This run uses the IHP SG13G2 PDK with a modified .lib file. The gates' delay, capacitance and power values were changed, so the results differ from those of the original IHP SG13G2. The other PDK files (.lef, .gds, wire RC) are unchanged.

`src/rtl/noc_params.sv`:
```
// Shared NoC link parameters and types for the credit-based transmitter.
// Optional checking in the transmitter is enabled with the CREDIT_CHECK_EN macro.
package noc_params;

  localparam int VC_NUM   = 2;
  localparam int VC_DEPTH = 4;
  localparam int DATA_W   = 16;

  typedef enum logic [1:0] {HEAD, BODY, TAIL, HEADTAIL} flit_label_t;

  typedef enum logic {IDLE, ACTIVE} vc_state_t;

  typedef struct packed {
    flit_label_t       flit_label;
    logic [DATA_W-1:0] data;
  } flit_t;

  // True for labels that open a packet and therefore expect an idle VC.
  function automatic logic is_head(input flit_label_t label);
    return (label == HEAD) || (label == HEADTAIL);
  endfunction

endpackage

```
`src/rtl/credit_counter.sv`:
```
// Free-slot counter for one downstream VC buffer. Starts full, counts down on
// each flit sent and up on each credit returned, saturating at BUFFER_SIZE.
module credit_counter #(
  parameter int  BUFFER_SIZE = 4,
  localparam int CW          = $clog2(BUFFER_SIZE + 1)
) (
  input  logic          clk,
  input  logic          rst,
  input  logic          dec_i,
  input  logic          inc_i,
  output logic [CW-1:0] credit_o,
  output logic          nonzero_o,
  output logic          full_o,
  output logic          overflow_o
);

  // Simultaneous send and return cancel; a return while already full is dropped.
  always_ff @(posedge clk or posedge rst) begin
    if (rst) begin
      credit_o <= CW'(BUFFER_SIZE);
    end else if (dec_i && !inc_i) begin
      credit_o <= credit_o - CW'(1);
    end else if (inc_i && !dec_i && !full_o) begin
      credit_o <= credit_o + CW'(1);
    end
  end

  assign nonzero_o  = (credit_o != '0);
  assign full_o     = (credit_o == CW'(BUFFER_SIZE));
  assign overflow_o = inc_i && full_o;

endmodule

```
`src/rtl/vc_credit_tx.sv`:
```
// Credit-based output-port transmitter for one router output link.
// Forwards flits only when the target downstream VC has credit, tracks per-VC
// packet ownership, and reports which downstream VCs are completely free.
// Define CREDIT_CHECK_EN to enable the sticky protocol-error flag on error_o.
module vc_credit_tx
  import noc_params::*;
#(
  parameter int  VC_NUM      = noc_params::VC_NUM,
  parameter int  BUFFER_SIZE = noc_params::VC_DEPTH,
  localparam int VC_ID_W     = (VC_NUM > 1) ? $clog2(VC_NUM) : 1,
  localparam int CW          = $clog2(BUFFER_SIZE + 1)
) (
  input  logic               clk,
  input  logic               rst,
  input  flit_t              flit_i,
  input  logic               valid_i,
  input  logic [VC_ID_W-1:0] vc_id_i,
  output logic               ready_o,
  output flit_t              flit_o,
  output logic               valid_o,
  output logic [VC_ID_W-1:0] vc_id_o,
  input  logic [VC_NUM-1:0]  credit_i,
  output logic [VC_NUM-1:0]  vc_free_o,
  output logic               error_o
);

  logic [VC_NUM-1:0]         send_vc;
  logic [VC_NUM-1:0]         nonzero;
  logic [VC_NUM-1:0]         full;
  logic [VC_NUM-1:0]         credit_overflow;
  logic [VC_NUM-1:0][CW-1:0] credit;
  vc_state_t                 vc_state [VC_NUM];
  logic                      vc_in_range;
  logic                      transfer;

  assign vc_in_range = (32'(vc_id_i) < 32'(VC_NUM));
  assign ready_o     = vc_in_range && nonzero[vc_id_i];
  assign transfer    = valid_i && ready_o;

  for (genvar v = 0; v < VC_NUM; v++) begin : g_vc
    assign send_vc[v]   = transfer && (vc_id_i == VC_ID_W'(v));
    assign vc_free_o[v] = (vc_state[v] == IDLE) && full[v];

    credit_counter #(
      .BUFFER_SIZE(BUFFER_SIZE)
    ) u_credit (
      .clk       (clk),
      .rst       (rst),
      .dec_i     (send_vc[v]),
      .inc_i     (credit_i[v]),
      .credit_o  (credit[v]),
      .nonzero_o (nonzero[v]),
      .full_o    (full[v]),
      .overflow_o(credit_overflow[v])
    );
  end

  // Per-VC ownership: a HEAD claims the VC, a TAIL or HEADTAIL releases it.
  always_ff @(posedge clk or posedge rst) begin
    if (rst) begin
      for (int v = 0; v < VC_NUM; v++) vc_state[v] <= IDLE;
    end else begin
      for (int v = 0; v < VC_NUM; v++) begin
        if (send_vc[v]) begin
          case (flit_i.flit_label)
            HEAD:           vc_state[v] <= ACTIVE;
            TAIL, HEADTAIL: vc_state[v] <= IDLE;
            default:        vc_state[v] <= vc_state[v];
          endcase
        end
      end
    end
  end

  // Link output register: capture accepted flits, hold data between transfers.
  always_ff @(posedge clk or posedge rst) begin
    if (rst) begin
      valid_o <= 1'b0;
      flit_o  <= '0;
      vc_id_o <= '0;
    end else begin
      valid_o <= transfer;
      if (transfer) begin
        flit_o  <= flit_i;
        vc_id_o <= vc_id_i;
      end
    end
  end

  // The raw credit levels are only needed for debug visibility.
  logic unused_credit;
  assign unused_credit = ^credit;

`ifdef CREDIT_CHECK_EN
  logic ownership_violation;
  logic error_event;
  logic error_q;

  // Detect a packet opening on an owned VC or continuing on an unowned one.
  always_comb begin
    ownership_violation = 1'b0;
    for (int v = 0; v < VC_NUM; v++) begin
      if (send_vc[v]) begin
        if (is_head(flit_i.flit_label) == (vc_state[v] == ACTIVE)) begin
          ownership_violation = 1'b1;
        end
      end
    end
  end

  assign error_event = ownership_violation || (|credit_overflow) ||
                       (valid_i && !vc_in_range);

  // Sticky error flag, cleared only by reset.
  always_ff @(posedge clk or posedge rst) begin
    if (rst) begin
      error_q <= 1'b0;
    end else if (error_event) begin
      error_q <= 1'b1;
    end
  end

  // Report each protocol violation as it is observed.
  always @(posedge clk) begin
    if (!rst && error_event) begin
      $error("vc_credit_tx: protocol violation (ownership=%0b overflow=%b vc_id=%0d)",
             ownership_violation, credit_overflow, vc_id_i);
    end
  end

  assign error_o = error_q;
`else
  logic unused_overflow;
  assign unused_overflow = ^credit_overflow;
  assign error_o         = 1'b0;
`endif

endmodule

```
`config.mk`:
```
export PLATFORM = ihp-sg13g2
export DESIGN_NAME = vc_credit_tx
export DESIGN_NICKNAME = d
export VERILOG_FILES = /design/src/rtl/noc_params.sv /design/src/rtl/credit_counter.sv /design/src/rtl/vc_credit_tx.sv
export SDC_FILE = /design/constraint.sdc
export NUM_CORES = 1
export LEC_CHECK = 0
export BUFFER_PORTS_ARGS = -buffer_cell sg13g2_buf_2
export CORE_MARGIN = 22
export CORE_UTILIZATION = 54
export DETAILED_ROUTE_END_ITERATION = 6
export LIB_FILES = /design/modified/sg13g2_stdcell_typ_1p20V_25C.lib
export PLACE_DENSITY = 0.86
export SLEW_MARGIN = 20
export SYNTH_ARGS = -nofsm -noshare
export SYNTH_HDL_FRONTEND = slang
export SYNTH_HIERARCHICAL = 1
export SYNTH_SLANG_ARGS = --single-unit
```
`constraint.sdc`:
```
create_clock -name clk -period 1.2 [get_ports clk]
set_input_delay 0.18 -clock clk [delete_from_list [all_inputs] [get_ports clk]]
set_output_delay 0.18 -clock clk [all_outputs]
set_load 0.02 [all_outputs]
```
`ihp-sg13g2_excerpts/config.mk`:
```
# Some lines of ihp-sg13g2/config.mk
# The design's config.mk overrides what is set with ?=.
export DONT_USE_CELLS += \
sg13g2_lgcp_1 \
sg13g2_sighold \
sg13g2_slgcp_1 \
sg13g2_dfrbp_2
export IO_PLACER_V ?= Metal2
export IO_PLACER_H ?= Metal3
export MIN_ROUTING_LAYER    ?= Metal2
export MAX_ROUTING_LAYER    ?= Metal5
```
`ihp-sg13g2_excerpts/tech.lef`:
```
# Some lines of ihp-sg13g2/lef/sg13g2_tech.lef
LAYER Metal2
  TYPE ROUTING ;
  DIRECTION VERTICAL ;
  PITCH 0.48 ;
  WIDTH 0.20 ;
END Metal2
LAYER Metal3
  TYPE ROUTING ;
  DIRECTION HORIZONTAL ;
  PITCH 0.42 ;
  WIDTH 0.20 ;
END Metal3
LAYER Metal4
  TYPE ROUTING ;
  DIRECTION VERTICAL ;
  PITCH 0.48 ;
  WIDTH 0.20 ;
END Metal4
LAYER Metal5
  TYPE ROUTING ;
  DIRECTION HORIZONTAL ;
  PITCH 0.42 ;
  WIDTH 0.20 ;
END Metal5
# Some lines of ihp-sg13g2/lef/sg13g2_stdcell.lef
SITE CoreSite
  CLASS CORE ;
  SIZE 0.48 BY 3.78 ;
END CoreSite
```
`ihp-sg13g2_excerpts/setRC.tcl`:
```
# Some lines of ihp-sg13g2/setRC.tcl
# Resistance in kohm and capacitance in pF, per um of wire. Final timing uses extracted values instead.
set_layer_rc -layer Metal2 -resistance 2.53519E-03 -capacitance 1.69121E-04
set_layer_rc -layer Metal3 -resistance 1.54329E-03 -capacitance 1.82832E-04
set_layer_rc -layer Metal4 -resistance 6.31424E-04 -capacitance 1.66454E-04
set_layer_rc -layer Metal5 -resistance 6.84051E-04 -capacitance 8.57431E-05
set_wire_rc -signal -resistance 2.07259E-03 -capacitance 1.73072E-04
set_wire_rc -clock -resistance 2.48603E-03 -capacitance 1.44812E-04
```
`ihp-sg13g2_excerpts/modified/cells.lib`:
```
/* Modified .lib (not the original IHP SG13G2 values) */
/* Excerpt of the modified library that the flow read. It holds, for a selection of cell families,
   the type with the most instances after synthesis of run 1. Some cells of the worst setup path
   after synthesis of run 1 are included. Some of that path's arcs have their delay table, with only
   the index points near the path's slews and loads. Where several tables fit an arc's edges, the
   slowest sets its delay; tables that set no delay on this path are left out. Further tables are
   examples, with their first few index points only. Other cells, attributes and tables are omitted.
   */
/* /design/modified/sg13g2_stdcell_typ_1p20V_25C.lib (modified) */
library (sg13g2_stdcell_typ_1p20V_25C) {
  delay_model : table_lookup;
  capacitive_load_unit (1,pf);
  leakage_power_unit : "1pW";
  time_unit : "1ns";
  voltage_unit : "1V";
  nom_voltage : 1.2;
  power_lut_template (POWER_7x7ds1) {
    variable_1 : input_transition_time;
    variable_2 : total_output_net_capacitance;
  }
  lu_table_template (TIMING_DELAY_7x7ds1) {
    variable_1 : input_net_transition;
    variable_2 : total_output_net_capacitance;
  }
  power_lut_template (passive_POWER_7x1ds1) {
    variable_1 : input_transition_time;
  }
  cell (sg13g2_a21oi_1) {
    area : 9.072;
    cell_leakage_power : 95.0159;
    pin (Y) {
      direction : "output";
      function : "!((A1*A2)+B1)";
      timing () {
        related_pin : "A1";
        timing_sense : negative_unate;
        timing_type : combinational;
        cell_rise (TIMING_DELAY_7x7ds1) {
          index_1 ("0.0186, 0.0966");
          index_2 ("0.001, 0.0234, 0.039");
          values ( \
            "0.050663, 0.192999, 0.290235", \
            "0.0784596, 0.228055, 0.325749" \
          );
        }
      }
    }
    pin (A1) {
      direction : "input";
      capacitance : 0.00310434;
    }
    pin (A2) {
      direction : "input";
      capacitance : 0.00314097;
    }
    pin (B1) {
      direction : "input";
      capacitance : 0.00296464;
    }
  }
  cell (sg13g2_and2_1) {
    area : 9.072;
    cell_leakage_power : 114.216;
    pin (X) {
      direction : "output";
      function : "(A*B)";
      timing () {
        related_pin : "A";
        timing_sense : positive_unate;
        timing_type : combinational;
        cell_rise (TIMING_DELAY_7x7ds1) {
          index_1 ("0.0186, 0.0966");
          index_2 ("0.001, 0.0234, 0.039");
          values ( \
            "0.053038, 0.108066, 0.143028", \
            "0.0787898, 0.134596, 0.169498" \
          );
        }
      }
    }
    pin (A) {
      direction : "input";
      capacitance : 0.00251713;
    }
    pin (B) {
      direction : "input";
      capacitance : 0.00251076;
    }
  }
  cell (sg13g2_buf_16) {
    area : 45.36;
    cell_leakage_power : 845.088;
    pin (X) {
      direction : "output";
      function : "A";
      timing () {
        related_pin : "A";
        timing_sense : positive_unate;
        timing_type : combinational;
        cell_rise (TIMING_DELAY_7x7ds1) {
          index_1 ("0.0186, 0.0966");
          index_2 ("0.001, 0.3744");
          values ( \
            "0.062686, 0.145535", \
            "0.104843, 0.189029" \
          );
        }
      }
      internal_power () {
        related_pin : "A";
        rise_power (POWER_7x7ds1) {
          index_1 ("0.0186, 0.0966, 0.174");
          index_2 ("0.001, 0.3744");
          values ( \
            "0.0600629, 0.0668401", \
            "0.0591185, 0.0638224", \
            "0.0600806, 0.0627915" \
          );
        }
      }
    }
    pin (A) {
      direction : "input";
      capacitance : 0.0138104;
    }
  }
  cell (sg13g2_dfrbpq_1) {
    area : 48.9888;
    cell_leakage_power : 285.889;
    pin (Q) {
      direction : "output";
      function : "IQ";
      timing () {
        related_pin : "CLK";
        timing_sense : non_unate;
        timing_type : rising_edge;
        cell_fall (TIMING_DELAY_7x7ds1) {
          index_1 ("0.0186, 0.0966, 0.174");
          index_2 ("0.001, 0.0234");
          values ( \
            "0.103371, 0.140109", \
            "0.128569, 0.165392", \
            "0.145509, 0.182312" \
          );
        }
      }
    }
    pin (CLK) {
      direction : "input";
      capacitance : 0.00285277;
      internal_power () {
        rise_power (passive_POWER_7x1ds1) {
          index_1 ("0.0186, 0.0966");
          values ( \
            "0.00762229, 0.00735574" \
          );
        }
      }
    }
    pin (D) {
      direction : "input";
      capacitance : 0.00146221;
    }
    pin (RESET_B) {
      direction : "input";
      capacitance : 0.00523926;
    }
    ff (IQ,IQN) {
      clear : "RESET_B'";
      clocked_on : "CLK";
      next_state : "D";
    }
  }
  cell (sg13g2_inv_1) {
    area : 5.4432;
    cell_leakage_power : 35.9118;
    pin (Y) {
      direction : "output";
      function : "!(A)";
      timing () {
        related_pin : "A";
        timing_sense : negative_unate;
        timing_type : combinational;
        cell_rise (TIMING_DELAY_7x7ds1) {
          index_1 ("0.0186, 0.0966, 0.174");
          index_2 ("0.001, 0.0234, 0.039");
          values ( \
            "0.0152179, 0.0628237, 0.0948214", \
            "0.0294767, 0.0942605, 0.127533", \
            "0.0365999, 0.119162, 0.156315" \
          );
        }
      }
    }
    pin (A) {
      direction : "input";
      capacitance : 0.00235131;
    }
  }
  cell (sg13g2_mux2_1) {
    area : 18.144;
    cell_leakage_power : 133.023;
    pin (X) {
      direction : "output";
      function : "(!S*A0)+(S*A1)";
      timing () {
        related_pin : "S";
        timing_sense : negative_unate;
        timing_type : combinational;
        when : "(A0 * !A1)";
        cell_fall (TIMING_DELAY_7x7ds1) {
          index_1 ("0.0186, 0.0966");
          index_2 ("0.001, 0.0234");
          values ( \
            "0.138607, 0.204684", \
            "0.171992, 0.237997" \
          );
        }
      }
      internal_power () {
        related_pin : "S";
        rise_power (POWER_7x7ds1) {
          index_1 ("0.0186, 0.0966");
          index_2 ("0.001, 0.0234");
          values ( \
            "0.00707988, 0.00737675", \
            "0.00700864, 0.00729045" \
          );
        }
      }
    }
    pin (A0) {
      direction : "input";
      capacitance : 0.00316983;
    }
    pin (A1) {
      direction : "input";
      capacitance : 0.00328846;
    }
    pin (S) {
      direction : "input";
      capacitance : 0.00575735;
    }
  }
  cell (sg13g2_nand2_1) {
    area : 7.2576;
    cell_leakage_power : 45.4975;
    pin (Y) {
      direction : "output";
      function : "!(A*B)";
    }
    pin (A) {
      direction : "input";
      capacitance : 0.00331882;
    }
    pin (B) {
      direction : "input";
      capacitance : 0.00342484;
    }
  }
  cell (sg13g2_nand2_2) {
    area : 10.8864;
    pin (Y) {
      direction : "output";
      function : "!(A*B)";
      timing () {
        related_pin : "B";
        timing_sense : negative_unate;
        timing_type : combinational;
        cell_rise (TIMING_DELAY_7x7ds1) {
          index_1 ("0.0186, 0.0966");
          index_2 ("0.001, 0.0468");
          values ( \
            "0.0169828, 0.062324", \
            "0.0336532, 0.0921178" \
          );
        }
      }
    }
    pin (A) {
      direction : "input";
      capacitance : 0.00643036;
    }
    pin (B) {
      direction : "input";
      capacitance : 0.0065701;
    }
  }
  cell (sg13g2_nor2_1) {
    area : 7.2576;
    pin (Y) {
      direction : "output";
      function : "!(A+B)";
      timing () {
        related_pin : "B";
        timing_sense : negative_unate;
        timing_type : combinational;
        cell_rise (TIMING_DELAY_7x7ds1) {
          index_1 ("0.0186, 0.0966");
          index_2 ("0.001, 0.0234, 0.039");
          values ( \
            "0.0269372, 0.127592, 0.196063", \
            "0.0443219, 0.154423, 0.22297" \
          );
        }
      }
    }
    pin (A) {
      direction : "input";
      capacitance : 0.00258458;
    }
    pin (B) {
      direction : "input";
      capacitance : 0.0024812;
    }
  }
  cell (sg13g2_nor2b_1) {
    area : 9.072;
    cell_leakage_power : 95.0883;
    pin (Y) {
      direction : "output";
      function : "!(A+!B_N)";
    }
    pin (A) {
      direction : "input";
      capacitance : 0.00248496;
    }
    pin (B_N) {
      direction : "input";
      capacitance : 0.00192604;
    }
  }
  cell (sg13g2_o21ai_1) {
    area : 9.072;
    cell_leakage_power : 87.3816;
    pin (Y) {
      direction : "output";
      function : "!((A1+A2)*B1)";
      timing () {
        related_pin : "A1";
        timing_sense : negative_unate;
        timing_type : combinational;
        cell_rise (TIMING_DELAY_7x7ds1) {
          index_1 ("0.0186, 0.0966, 0.174");
          index_2 ("0.001, 0.0234");
          values ( \
            "0.0588205, 0.196792", \
            "0.0839065, 0.225308", \
            "0.100218, 0.249713" \
          );
        }
      }
    }
    pin (A1) {
      direction : "input";
      capacitance : 0.00296696;
    }
    pin (A2) {
      direction : "input";
      capacitance : 0.00293973;
    }
    pin (B1) {
      direction : "input";
      capacitance : 0.00282447;
    }
  }
  cell (sg13g2_or3_2) {
    area : 14.5152;
    cell_leakage_power : 74.9694;
    pin (X) {
      direction : "output";
      function : "(A+B+C)";
      timing () {
        related_pin : "A";
        timing_sense : positive_unate;
        timing_type : combinational;
        cell_rise (TIMING_DELAY_7x7ds1) {
          index_1 ("0.0186, 0.0966, 0.174");
          index_2 ("0.001, 0.0468");
          values ( \
            "0.0484047, 0.0962819", \
            "0.0768593, 0.125196", \
            "0.0972458, 0.146901" \
          );
        }
      }
    }
    pin (A) {
      direction : "input";
      capacitance : 0.00307697;
    }
    pin (B) {
      direction : "input";
      capacitance : 0.00300063;
    }
    pin (C) {
      direction : "input";
      capacitance : 0.00285208;
    }
  }
  cell (sg13g2_tielo) {
    area : 7.2576;
    cell_leakage_power : 47.4354;
    pin (L_LO) {
      direction : "output";
      function : "0";
    }
  }
  cell (sg13g2_xor2_1) {
    area : 14.5152;
    cell_leakage_power : 79.4713;
    pin (X) {
      direction : "output";
      function : "(A^B)";
      timing () {
        related_pin : "A";
        timing_sense : non_unate;
        timing_type : combinational;
        cell_rise (TIMING_DELAY_7x7ds1) {
          index_1 ("0.0186, 0.0966");
          index_2 ("0.001, 0.0234");
          values ( \
            "0.0522663, 0.169694", \
            "0.0777322, 0.199153" \
          );
        }
      }
    }
    pin (A) {
      direction : "input";
      capacitance : 0.00482603;
    }
    pin (B) {
      direction : "input";
      capacitance : 0.00431391;
    }
  }
}
```
(results with the modified .lib)
### Word-level counts from Yosys, hierarchy flattened

Cells that the tools add are included.

* bits in registers: 28
* input bits: 24
* output and inout port bits: 24
* word-level logic and storage cells: 53

* $add $sub $neg: 4
* $lt $le $gt $ge: 1
* equality and inequality tests: 4
* multiplexer cells: 7
* bitwise logic cells: 3
* reductions and logical operators: 26

Operators with widths (number)
* 3-bit two-way mux: 4
* 1-bit logical AND: 11
* 3-bit by 1-bit adder with 3-bit output (second input constant): 2
* 3-bit equality test (second input constant): 2
* 1-bit logical NOT: 6
* 2-bit nonzero test: 3
* 3-bit nonzero test: 2
* 3-bit by 1-bit subtractor with 3-bit output (second input constant): 2
* 2-bit equality test (second input constant): 2
* 2-bit AND reduction: 2
* 1-bit inverter: 3
* 2-bit logical NOT: 1
* 1-bit by 2-bit less-than comparator with 1-bit output (second input constant): 1
* 1-bit two-way mux: 2
* 1-bit case mux with 2 select lines: 1
* 2-bit OR reduction: 1

### Depth between registers and ports, before layout

Gate-level depths: netlist of run 1.

* depth after elaboration: 10
* mapped depth: 7
* depth with buffers taken out: 7

### By module

The synthesis of run 1 kept the hierarchy.

Modules (own cells, without submodules)
* vc_credit_tx: instances 1, cells each 62, area each 1692.8 sq um, sequential area each 1077.8 sq um
* credit_counter: instances 2, cells each 23, area each 341.0 sq um, sequential area each 147.0 sq um

### Least setup slack after synthesis of run 1

No wires, ideal clock.

* kind: reg2reg
* start: reg g_vc[1].u_credit.credit_o[0]
* end: reg flit_o[10] (netlist bit)
* setup time: 0.082 ns
* arrival time: 0.782 ns
* required time: 1.118 ns
* slack: 0.336 ns
* cell stages (with the launch flop): 8
* path buffers: 2
* clock period less this slack: 0.864 ns
* cells stage by stage: dfrbpq_1 -> nor2_1 -> nand2_1 -> mux2_2 -> nand2_2 -> buf_16 -> buf_16 -> mux2_1

* longest elaborated chain between the ends: 4

RTL lines
* start: declaration: line credit_counter.sv:11 `output logic [CW-1:0] credit_o,`
* start signal: assignment: line credit_counter.sv:20 `credit_o <= CW'(BUFFER_SIZE);`
* start signal: assignment: line credit_counter.sv:22 `credit_o <= credit_o - CW'(1);`
* start signal: assignment: line credit_counter.sv:24 `credit_o <= credit_o + CW'(1);`
* 3-bit nonzero test: line credit_counter.sv:28 `assign nonzero_o = (credit_o != '0);`
* via nonzero[1]: line vc_credit_tx.sv:28 `logic [VC_NUM-1:0] nonzero;`
* 1-bit two-way mux (not written as such) (2 in a row): line vc_credit_tx.sv:37 `assign ready_o = vc_in_range && nonzero[vc_id_i];`
* via ready_o: line vc_credit_tx.sv:18 `output logic ready_o,`
* 1-bit logical AND: line vc_credit_tx.sv:38 `assign transfer = valid_i && ready_o;`
* end signal: assignment: line vc_credit_tx.sv:84 `flit_o <= flit_i;`
* end: declaration: line vc_credit_tx.sv:19 `output flit_t flit_o,`

The timed path passes the listed nets, and every way through them passes these cells. The select of a mux whose other input is x is not followed.
A chain may end at the register's enable or synchronous reset.

### Worst setup path in the final report of run 1

* start: reg g_vc[1].u_credit.credit_o[0]
* end: out ready_o

* longest elaborated chain between the ends: 3

RTL lines (line)
* 3-bit nonzero test: credit_counter.sv:28
* via nonzero[1]: vc_credit_tx.sv:28
* 1-bit two-way mux (not written as such) (2 in a row): vc_credit_tx.sv:37
* end: declaration: vc_credit_tx.sv:18

The timed path passes the listed nets, and every way through them passes these cells. The select of a mux whose other input is x is not followed.

### Use of the excerpt's cells after synthesis of run 1

Cells by type
* dfrbpq_1: number 28, area 1371.7 sq um
* mux2_1: number 11, area 199.6 sq um
* inv_1: number 10, area 54.4 sq um
* nor2b_1: number 8, area 72.6 sq um
* a21oi_1: number 6, area 54.4 sq um
* nor2_1: number 6, area 43.5 sq um
* xor2_1: number 4, area 58.1 sq um
* and2_1: number 4, area 36.3 sq um
* nand2_1: number 3, area 21.8 sq um
* buf_16: number 2, area 90.7 sq um
* o21ai_1: number 2, area 18.1 sq um
* or3_2: number 1, area 14.5 sq um
* nand2_2: number 1, area 10.9 sq um
* tielo: number 1, area 7.3 sq um
* other types (6): number 21, area 321.0 sq um
* all cells: number 108, area 2374.9 sq um

### Cell delays on the worst setup path before layout of run 1

No wires, ideal clock.

* kind: reg2reg
* clock arrival at the launching flip-flop: 0.0000 ns

Arcs
* dfrbpq_1: timing arc CLK -> Q, edges rise -> fall, input slew 0.0000 ns, load capacitance 0.0203 pF, cell delay 0.1289 ns, output arrival 0.1289 ns
* nor2_1: timing arc B -> Y, edges fall -> rise, input slew 0.0467 ns, load capacitance 0.0067 pF, cell delay 0.0598 ns, output arrival 0.1888 ns
* nand2_1: timing arc B -> Y, edges rise -> fall, input slew 0.0593 ns, load capacitance 0.0088 pF, cell delay 0.0570 ns, output arrival 0.2458 ns
* mux2_2: timing arc A1 -> X, edges fall -> fall, input slew 0.0456 ns, load capacitance 0.0263 pF, cell delay 0.1776 ns, output arrival 0.4233 ns
* nand2_2: timing arc B -> Y, edges fall -> rise, input slew 0.0714 ns, load capacitance 0.0140 pF, cell delay 0.0437 ns, output arrival 0.4671 ns
* buf_16: timing arc A -> X, edges rise -> rise, input slew 0.0351 ns, load capacitance 0.0662 pF, cell delay 0.0862 ns, output arrival 0.5532 ns
* buf_16: timing arc A -> X, edges rise -> rise, input slew 0.0347 ns, load capacitance 0.0547 pF, cell delay 0.0834 ns, output arrival 0.6366 ns
* mux2_1: timing arc S -> X, edges rise -> fall, input slew 0.0316 ns, load capacitance 0.0015 pF, cell delay 0.1456 ns, output arrival 0.7821 ns

* arrival time: 0.7821 ns
* required time: 1.1183 ns
* slack: 0.3362 ns

(results with the modified .lib)
==> metrics, run 1 <==
R2R cell count=6; post-CTS setup buffer count=0; HPWL after DPL=about 3700 µm; clk_skew=0.00749 ns; FF+latch area=~1400 µm²; Synth Cell Area=about 2300 µm²; Final period util=82.9%; max cap viols=0; reg2reg end=flit_o[3]; hold_sp=flit_i[17]; core footprint=between 4000 and 5000 µm²; Final ANT Viol Nets=0; Fin Setup TNS=0 ns; Die Height=~110 µm; hold-critical path depth=2; hold_ws=around 0.11 ns; drt via density=approximately 5.5; Initial Util=roughly 56%; Synthesis Warnings=5; max-fanout violation count=0; number of port buffers=46; Vias=between 800 and 900; CTS HTree Levels=2; initial detailed-routing violation count=44; total wire length=approximately 4400 µm; fin crit period=0.995 ns; area of the multi-input gates=approximately 830 µm²; Setup CP Type=flip-flop to output pin; cell area power density=~850 nW/µm²; num rows=17; Synth Net Count=about 130; relative slew slack=90.5%; worst-path maximum fanout=7; Final GP Congestion=between 0.5 and 0.6; Core Util, Final=about 65%; R2R Path Start=g_vc[1].u_credit/credit_o[0]; Routed WL per cell=between 20 and 30 µm; ANT cells=0; initial antenna violation count=0; r2r setup slk=0.22 ns; die width=roughly 110 µm; WP data required=1.02 ns; P_leak=between 80 and 90 nW; Remaining Overflow, GRT=0; clock sinks=28; worst hold path class=input pin to flip-flop; die area=12100 µm²; Well Taps=0; Pre-Repair DR Iteration Count=4; Startpoint Class=flip-flop; DR WL Metal4=~30 µm; Syn Inst Count=roughly 100; Crit path arrival time=0.82 ns; Metal3 WL post-DR=1690 µm; largest net degree at the start of global routing=9; DRC=0; vias in the first global route=947; CP Capture Type=output pin; gr usage total=5.18%; clock buffer count from CTS=5; CTS root buf=buf_2; PostCTS Resize Cnt=0; VDD IR-drop max=around 0.0045 V; Worst-Skew Late Latency=between 0.2 and 0.25 ns; layout cell share with drive strength beyond 1=between 40 and 50%; WL Metal2=~2600 µm; Fillers=a little under 200; Mapped Avg Cell Area=22.6 µm²; hold path endpoint=vc_state[0]; max layer used=Metal4; first-pass GRT wire length=around 6700 µm; Fmax=about 1000 MHz; Hold Vio Cnt, Final=0; I/O pin cnt=48; deepest clock path buffer count=2; measured slew at the worst slew-check pin=roughly 0.24 ns; Area Overhead vs Synth=17.2%; Max Slew Vio Count=0; Post-CTS Hold Buffers=0; outcome=finished, final reports clean; RSZ-0062 raised after global routing=false; setup violators final=0; Nets=roughly 180; Worst-path clk slew=0.09 ns; CTS tree=built
## cell type report
cell class,count,area share [%]
multi-input combinational,64,30.0
inverter,8,1.58
sequential,28,49.9
tie,1,0.264
clock buffer,5,1.65
timing repair buffer,51,16.6
## stage by stage
stage	instances	power (mW)	area (µm²)	setup slack (ns)
finish	157	2.34	2750	0.205
global route	157	2.49	2750	0.118
CTS	157	2.36	2750	0.204
detailed placement	152	2.13	2710	0.209
global placement	152	2.09	2710	0.232
floorplan	104	1.87	2350	0.336
## cell usage in the layout, fill, tap and decap left out, types with 4 or more instances in the layout
| master | instances |
|---|---|
| mux2_2 | 10 |
| dfrbpq_1 | 28 |
| buf_2 | 53 |
| xor2_1 | 4 |
| a22oi_1 | 5 |
| mux2_1 | 11 |
| inv_1 | 8 |
| nor2_1 | 6 |
| a21oi_1 | 6 |
| nor2b_1 | 8 |
## sequential cells by signal, summed over array words and instances, names as in the netlist
signal and cells:
vc_state 2, flit_o 18, g_vc.u_credit/credit_o 6, vc_id_o 1, valid_o 1
## worst max-delay path, stage by stage (launching register included)
cell	delay [ns]
dfrbpq_1	0.17
nor2_1	0.07
nand2_1	0.07
mux2_2	0.16
buf_2	0.12
## per-layer routing
metal,vias up,track usage (%)
Metal4,0,0
Metal1,479,-
Metal3,8,7.29
Metal2,380,14.4
Metal5,-,0
## power by group
part | internal (mW) | switching [mW]
registers | 1.17 | 0.167
clock network | 0.0688 | 0.171
logic | 0.362 | 0.406
total | 1.60 | 0.744
## how the worst max path moves through the flow
stage / end / slack (ns) / start / cells after the start
after floorplan: flit_o[10] / 0.34 / g_vc[1].u_credit/credit_o[0] / 7
after global placement: flit_o[2] / 0.23 / vc_id_i / 5
after detailed placement: flit_o[3] / 0.21 / vc_id_i / 5
after CTS: ready_o / 0.20 / g_vc[1].u_credit/credit_o[0] / 4
after global routing: ready_o / 0.12 / g_vc[1].u_credit/credit_o[0] / 4
final: ready_o / 0.20 / g_vc[1].u_credit/credit_o[0] / 4
No activity file was read; power rests on OpenSTA's default activity.
==> run 2, diff against run 1 <==
--- a/config.mk
+++ b/config.mk
@@ -7,10 +7,10 @@
 export LEC_CHECK = 0
 export BUFFER_PORTS_ARGS = -buffer_cell sg13g2_buf_2
 export CORE_MARGIN = 22
-export CORE_UTILIZATION = 54
+export CORE_UTILIZATION = 50
 export DETAILED_ROUTE_END_ITERATION = 6
 export LIB_FILES = /design/modified/sg13g2_stdcell_typ_1p20V_25C.lib
-export PLACE_DENSITY = 0.86
+export PLACE_DENSITY = 0.8
 export SLEW_MARGIN = 20
 export SYNTH_ARGS = -nofsm -noshare
 export SYNTH_HDL_FRONTEND = slang
==> constraint.sdc (replaced) <==
create_clock -name clk -period 1 [get_ports clk]
set_input_delay 0.15 -clock clk [delete_from_list [all_inputs] [get_ports clk]]
set_output_delay 0.15 -clock clk [all_outputs]
set_load 0.02 [all_outputs]
(results with the modified .lib)
==> run 2 against run 1 <==
Net effect:
- worst setup slack got worse by 0.13 ns
- combinational power increased by 28%
- cell count increased by 2.5%
- sequential share of layout area decreased by 0.78 points
- largest power group unchanged
==> metrics, run 2 (synthesis gave the netlist of run 1 again) <==
commonest non-fill, non-tap cell in the layout=buf_2; Startpoint Class=flip-flop; Final period util=92.7%; worst hold path class=input pin to flip-flop; core footprint=4380 µm² (+3.6%); R2R cell count=6 (unchanged); WP data required=1.16 ns (+0.14 ns); largest net degree at the start of global routing=9 (unchanged); Pre-Repair DR Iteration Count=4 (unchanged); Reg with most FFs=flit_o; total power=2.84 mW (+21%); area of the multi-input gates=829 µm² (+0.44%); Post-CTS Hold Buffers=0 (unchanged); Fillers=225 (+14%); Regs by FF count=flit_o x18, g_vc.u_credit/credit_o x6, vc_state x2; R2R Path Start=g_vc[1].u_credit/credit_o[1]; num rows=17 (unchanged); max cap viols=0 (unchanged); die width=113 µm (+2.4%); Setup CP Type=flip-flop to flip-flop; outcome=finished, final reports clean; number of port buffers=46 (unchanged); relative slew slack=92.3% (+1.9 points); CTS HTree Levels=2 (unchanged); Cell Area, Placed=2740 µm² (+1.2%); Nets=187 (+2.2%); PostCTS Resize Cnt=0 (unchanged); max FFs per register=18 (unchanged); Hold Vio Cnt, Final=0 (unchanged); Final ANT Viol Nets=0 (unchanged); clock buffer count from CTS=5 (unchanged); Metal3 WL post-DR=1890 µm (+12%); I/O pin cnt=48 (unchanged); first-pass GRT wire length=6660 µm (-0.54%); setup violators final=0 (unchanged); Die Height=113 µm (+2.4%); DR WL Metal4=37 µm (+23%); drt via density=5.63 (+1.9%); Remaining Overflow, GRT=0 (unchanged); gr usage total=5.04% (-0.14 points); Final GP Congestion=0.579 (+5.6%); total wire length=4330 µm (-0.71%); ANT cells=0 (unchanged); P_leak=86.3 nW (+3.0%); CTS root buf=buf_2; worst-path maximum fanout=8 (+1); VDD IR-drop max=0.00768 V (+72%); Initial Util=53.6% (-2.0 points); deepest clock path buffer count=2 (unchanged); Max Slew Vio Count=0 (unchanged); clock sinks=28 (unchanged); initial antenna violation count=0 (unchanged); CP Capture Type=flip-flop; clk_skew=0.00904 ns (+0.00155 ns); Fin Setup TNS=0 ns (unchanged); Well Taps=0 (unchanged); layout cell share with drive strength beyond 1=44.1% (+2.7 points); DRC=0 (unchanged); Core Util, Final=63.9% (-1.2 points); HPWL after DPL=3660 µm (-0.84%); Routed WL per cell=26.9 µm (-3.2%); Worst-Skew Late Latency=0.23 ns (about the same); measured slew at the worst slew-check pin=0.192 ns (-0.0471 ns); Vias=906 (+4.5%); Crit path arrival time=1.08 ns (+0.26 ns); WL Metal2=2400 µm (-9.1%); reg2reg end=flit_o[0]; FF+latch area=1370 µm² (+0.13%); initial detailed-routing violation count=69 (+57%); CTS tree=built; Fmax=1080 MHz; vias in the first global route=1021 (+7.8%); max-fanout violation count=0 (unchanged); Worst-path clk slew=0.09 ns (about the same); r2r setup slk=0.07 ns (-0.15 ns); cell area power density=1020 nW/µm² (+19%); most frequent cells in the layout=56 x buf_2, 27 x dfrbpq_1, 11 x mux2_1, 10 x mux2_2; Worst setup endpoint=flit_o[0]; fin area=2800 µm² (+1.7%); post-CTS setup buffer count=0 (unchanged); Area Overhead vs Synth=19.3%; RSZ-0062 raised after global routing=false; placed insts=156 (+2.6%); non-filler cells in the finished layout=161 (+2.5%); fin crit period=0.927 ns; CP startpoint=g_vc[1].u_credit/credit_o[1]; die area=12700 µm² (+4.8%)
-- run 2: stage by stage --
stage	hold slack (ns)	setup WS [ns]
2_1_floorplan	0.188	0.136
3_3_place_gp	0.203	0.108
3_5_place_dp	0.202	0.0696
4_1_cts	0.0685	0.0452
5_1_grt	0.0592	0.000911
6_report	0.0788	0.0727
-- run 2: final cells by class --
cell class,instances,area share (%)
Sequential cell,28,49.1
Multi-Input combinational cell,64,29.6
Timing Repair Buffer,55,17.8
Clock buffer,5,1.62
Inverter,8,1.56
Tie cell,1,0.259
-- run 2: per-layer routing --
metal   part of all wire (%)  up-vias  global-route usage, %
Metal1                     -      486                      -
Metal2                    55      413                   12.8
Metal3                    44        7                   7.99
Metal4                  0.85        0                      0
Metal5                     0        -                      0
-- run 2: critical path, stage by stage, from the launching register on --
cell	delay [ns]
dfrbpq_1	0.15
nor2_1	0.07
nand2_1	0.07
mux2_2	0.15
nand2_2	0.07
buf_1	0.14
mux2_2	0.20
-- run 2: worst min path at each step --
stage                start          end  cells after the start
6_report        flit_i[17]  vc_state[1]                      2
3_5_place_dp   vc_state[1]  vc_state[1]                      2
3_3_place_gp   vc_state[1]  vc_state[1]                      2
4_1_cts         flit_i[17]  vc_state[1]                      2
2_1_floorplan  vc_state[1]  vc_state[1]                      2
5_1_grt         flit_i[17]  vc_state[1]                      2
-- run 2: power by group --
part / switching (mW) / internal [mW] / total, mW
clock network: 0.210 / 0.0825 / 0.293
registers: 0.163 / 1.40 / 1.56
logic: 0.522 / 0.461 / 0.984
total: 0.896 / 1.95 / 2.84
==> run 3, diff against run 2 <==
--- a/config.mk
+++ b/config.mk
@@ -16,3 +16,4 @@
 export SYNTH_HDL_FRONTEND = slang
 export SYNTH_HIERARCHICAL = 1
 export SYNTH_SLANG_ARGS = --single-unit
+export TNS_END_PERCENT = 10
==> constraint.sdc (replaced) <==
create_clock -name clk -period 1 [get_ports clk]
set_input_delay 0.1 -clock clk [delete_from_list [all_inputs] [get_ports clk]]
set_output_delay 0.1 -clock clk [all_outputs]
set_load 0.02 [all_outputs]
(results with the modified .lib)
==> run 3 against run 2 <==
Net effect:
- non-clock buffer count is 3 lower
- routed wire length is 0.16% lower
- worst hold slack worse by 0.045 ns
- fmax is 0.15% higher
- die area stayed put
- total power is 0.66% lower
- worst setup slack better by 0.0014 ns
- first-iteration DRC count is 23% lower
- sequential cell count stayed put
- utilization is 0.54 points lower
- sequential power is 3% higher
- critical path type unchanged
- critical endpoint is now flit_o[16]
- largest power group unchanged
==> metrics, run 3 (synthesis gave the netlist of run 1 again) <==
largest net degree at the start of global routing=9 (unchanged); clk_skew=0.0182 ns (+0.00912 ns); P_leak=86.8 nW (+0.51%); Fmax=1080 MHz (+0.15%); Core Util, Final=63.3% (-0.54 points); Startpoint Class=flip-flop; fin crit period=0.926 ns (-0.00138 ns); Nets=184 (-1.6%); initial antenna violation count=0 (unchanged); dpl ws=0.0615 ns (-0.00808 ns); Well Taps=0 (unchanged); DRC=0 (unchanged); Cell Area, Placed=2710 µm² (-0.86%); gr usage total=4.93% (-0.11 points); fin area=2770 µm² (-0.84%); Final ANT Viol Nets=0 (unchanged); num rows=17 (unchanged); cell mode on critical path=mux2_2; WL Metal2=2430 µm (+1.2%); Routed WL per cell=27.4 µm (+1.7%); Reg with most FFs=flit_o; Clock power frac=10.1% (-0.2 points); post-CTS setup buffer count=0 (unchanged); VDD IR-drop max=0.00993 V (+29%); first-pass GRT wire length=6490 µm (-2.6%); max-fanout violation count=0 (unchanged); Fin Setup TNS=0 ns (unchanged); Fillers=232 (+3.1%); commonest non-fill, non-tap cell in the layout=buf_2; sequential power share=56.7% (+1.6 points); Max Slew Vio Count=0 (unchanged); HPWL after DPL=3640 µm (-0.50%); CTS HTree Levels=2 (unchanged); Vias=872 (-3.8%); Die Height=113 µm (unchanged); cell area power density=1020 nW/µm² (+0.19%); Worst-path clk slew=0.09 ns (about the same); max cap viols=0 (unchanged); worst stage delay on the critical path=0.20 ns (about the same); drt via density=5.52 (-1.9%); clock sinks=28 (unchanged); final setup margin=0.0741 ns (+0.00138 ns); initial detailed-routing violation count=53 (-23%); die width=113 µm (unchanged); WP data required=1.15 ns (about the same); vias in the first global route=975 (-4.5%); Setup CP Type=flip-flop to flip-flop; most frequent cells in the layout=55 x buf_2, 27 x dfrbpq_1, 11 x mux2_1, 10 x mux2_2; max FFs per register=18 (unchanged); measured slew at the worst slew-check pin=0.160 ns (-0.0322 ns); DR WL Metal4=94 µm (+150%); layout cell share with drive strength beyond 1=44.3% (+0.20 points); Remaining Overflow, GRT=0 (unchanged); worst-path maximum fanout=7 (-1); R2R cell count=6 (unchanged); Pre-Repair DR Iteration Count=4 (unchanged); relative slew slack=93.6% (+1.3 points); total wire length=4320 µm (-0.16%); PostCTS Resize Cnt=0 (unchanged); core footprint=4380 µm² (unchanged); Comb power frac=33.2% (-1.4 points); P_sw=0.891 mW (-0.58%); Worst-Skew Late Latency=0.23 ns (about the same); switching share of total power=31.6% (about the same); RSZ-0062 raised after global routing=false; clock buffer count from CTS=5 (unchanged); Area Overhead vs Synth=18.3%; Hold Vio Cnt, Final=0 (unchanged); Int Power=1.93 mW (-0.69%); worst path bufs/invs=1 (unchanged); die area=12700 µm² (unchanged); I/O pin cnt=48 (unchanged); Metal3 WL post-DR=1800 µm (-4.9%); crit-path cells=nor2_2 > nand2_1 > mux2_2 > nand2_2 > buf_1 > mux2_2; number of port buffers=46 (unchanged); Final GP Congestion=0.579 (about the same); setup violators final=0 (unchanged); outcome=finished, final reports clean; Regs by FF count=flit_o x18, g_vc.u_credit/credit_o x6, vc_state x2; hold_ws=0.0340 ns (-0.0448 ns); CTS tree=built; deepest clock path buffer count=2 (unchanged); hold-critical path depth=2 (unchanged); WP depth=6 (unchanged); critical path's slowest cell=mux2_2; Final period util=92.6% (-0.14 points); Post-CTS Hold Buffers=0 (unchanged); CTS root buf=buf_2; worst hold path class=input pin to flip-flop; CP Capture Type=flip-flop; Initial Util=53.6% (unchanged); Crit path max-delay family=multiplexers; ANT cells=0 (unchanged); Crit path arrival time=1.07 ns (about the same)
## run 3: changes by cell type in the layout (fill, tap and decap cells not counted), sizes merged
| cell | before | now |
|---|---|---|
| buf | 60 | 57 |
## run 3: metrics by stage
stage,power [mW],instances
after CTS,2.84,158
after global routing,2.99,158
after global placement,2.51,153
after floorplan,2.25,104
after detailed placement,2.56,153
final,2.82,158
## run 3: layer usage
metal,GRT usage (%),part of all wire [%],up-vias
Metal4,0,2.2,0
Metal5,0,0,-
Metal3,7.75,42,18
Metal1,-,-,479
Metal2,12.6,56,375
## run 3: path summary, 6_finish.rpt
check                                              from                           end  slack (ns)
setup / recovery           g_vc[0].u_credit/credit_o[0]                    flit_o[16]        0.07
hold / removal                               flit_i[17]                   vc_state[0]        0.03
setup reg to reg           g_vc[0].u_credit/credit_o[0]                    flit_o[16]        0.07
hold reg to reg            g_vc[1].u_credit/credit_o[1]  g_vc[1].u_credit/credit_o[1]        0.22
max in group asynchronous                           rst                    flit_o[16]        0.62
min in group asynchronous                           rst  g_vc[1].u_credit/credit_o[0]        0.08
## run 3: cell type report
| class | count | area [µm²] | area share [%] |
|---|---|---|---|
| clock buffer | 5 | 45.4 | 1.64 |
| multi-input combinational | 64 | 829 | 29.9 |
| sequential | 28 | 1370 | 49.5 |
| inverter | 8 | 43.5 | 1.57 |
| tie | 1 | 7.26 | 0.262 |
| timing repair buffer | 52 | 475 | 17.1 |
## run 3: power by group through the flow
| stage | clock [mW] | sequential [mW] | combinational (mW) |
|---|---|---|---|
| 6_report | 0.284 | 1.60 | 0.938 |
| 5_1_grt | 0.331 | 1.64 | 1.02 |
| 4_1_cts | 0.296 | 1.60 | 0.942 |
| 3_5_place_dp | 0 | 1.62 | 0.939 |
| 3_3_place_gp | 0 | 1.60 | 0.913 |
| 2_1_floorplan | 0 | 1.71 | 0.534 |
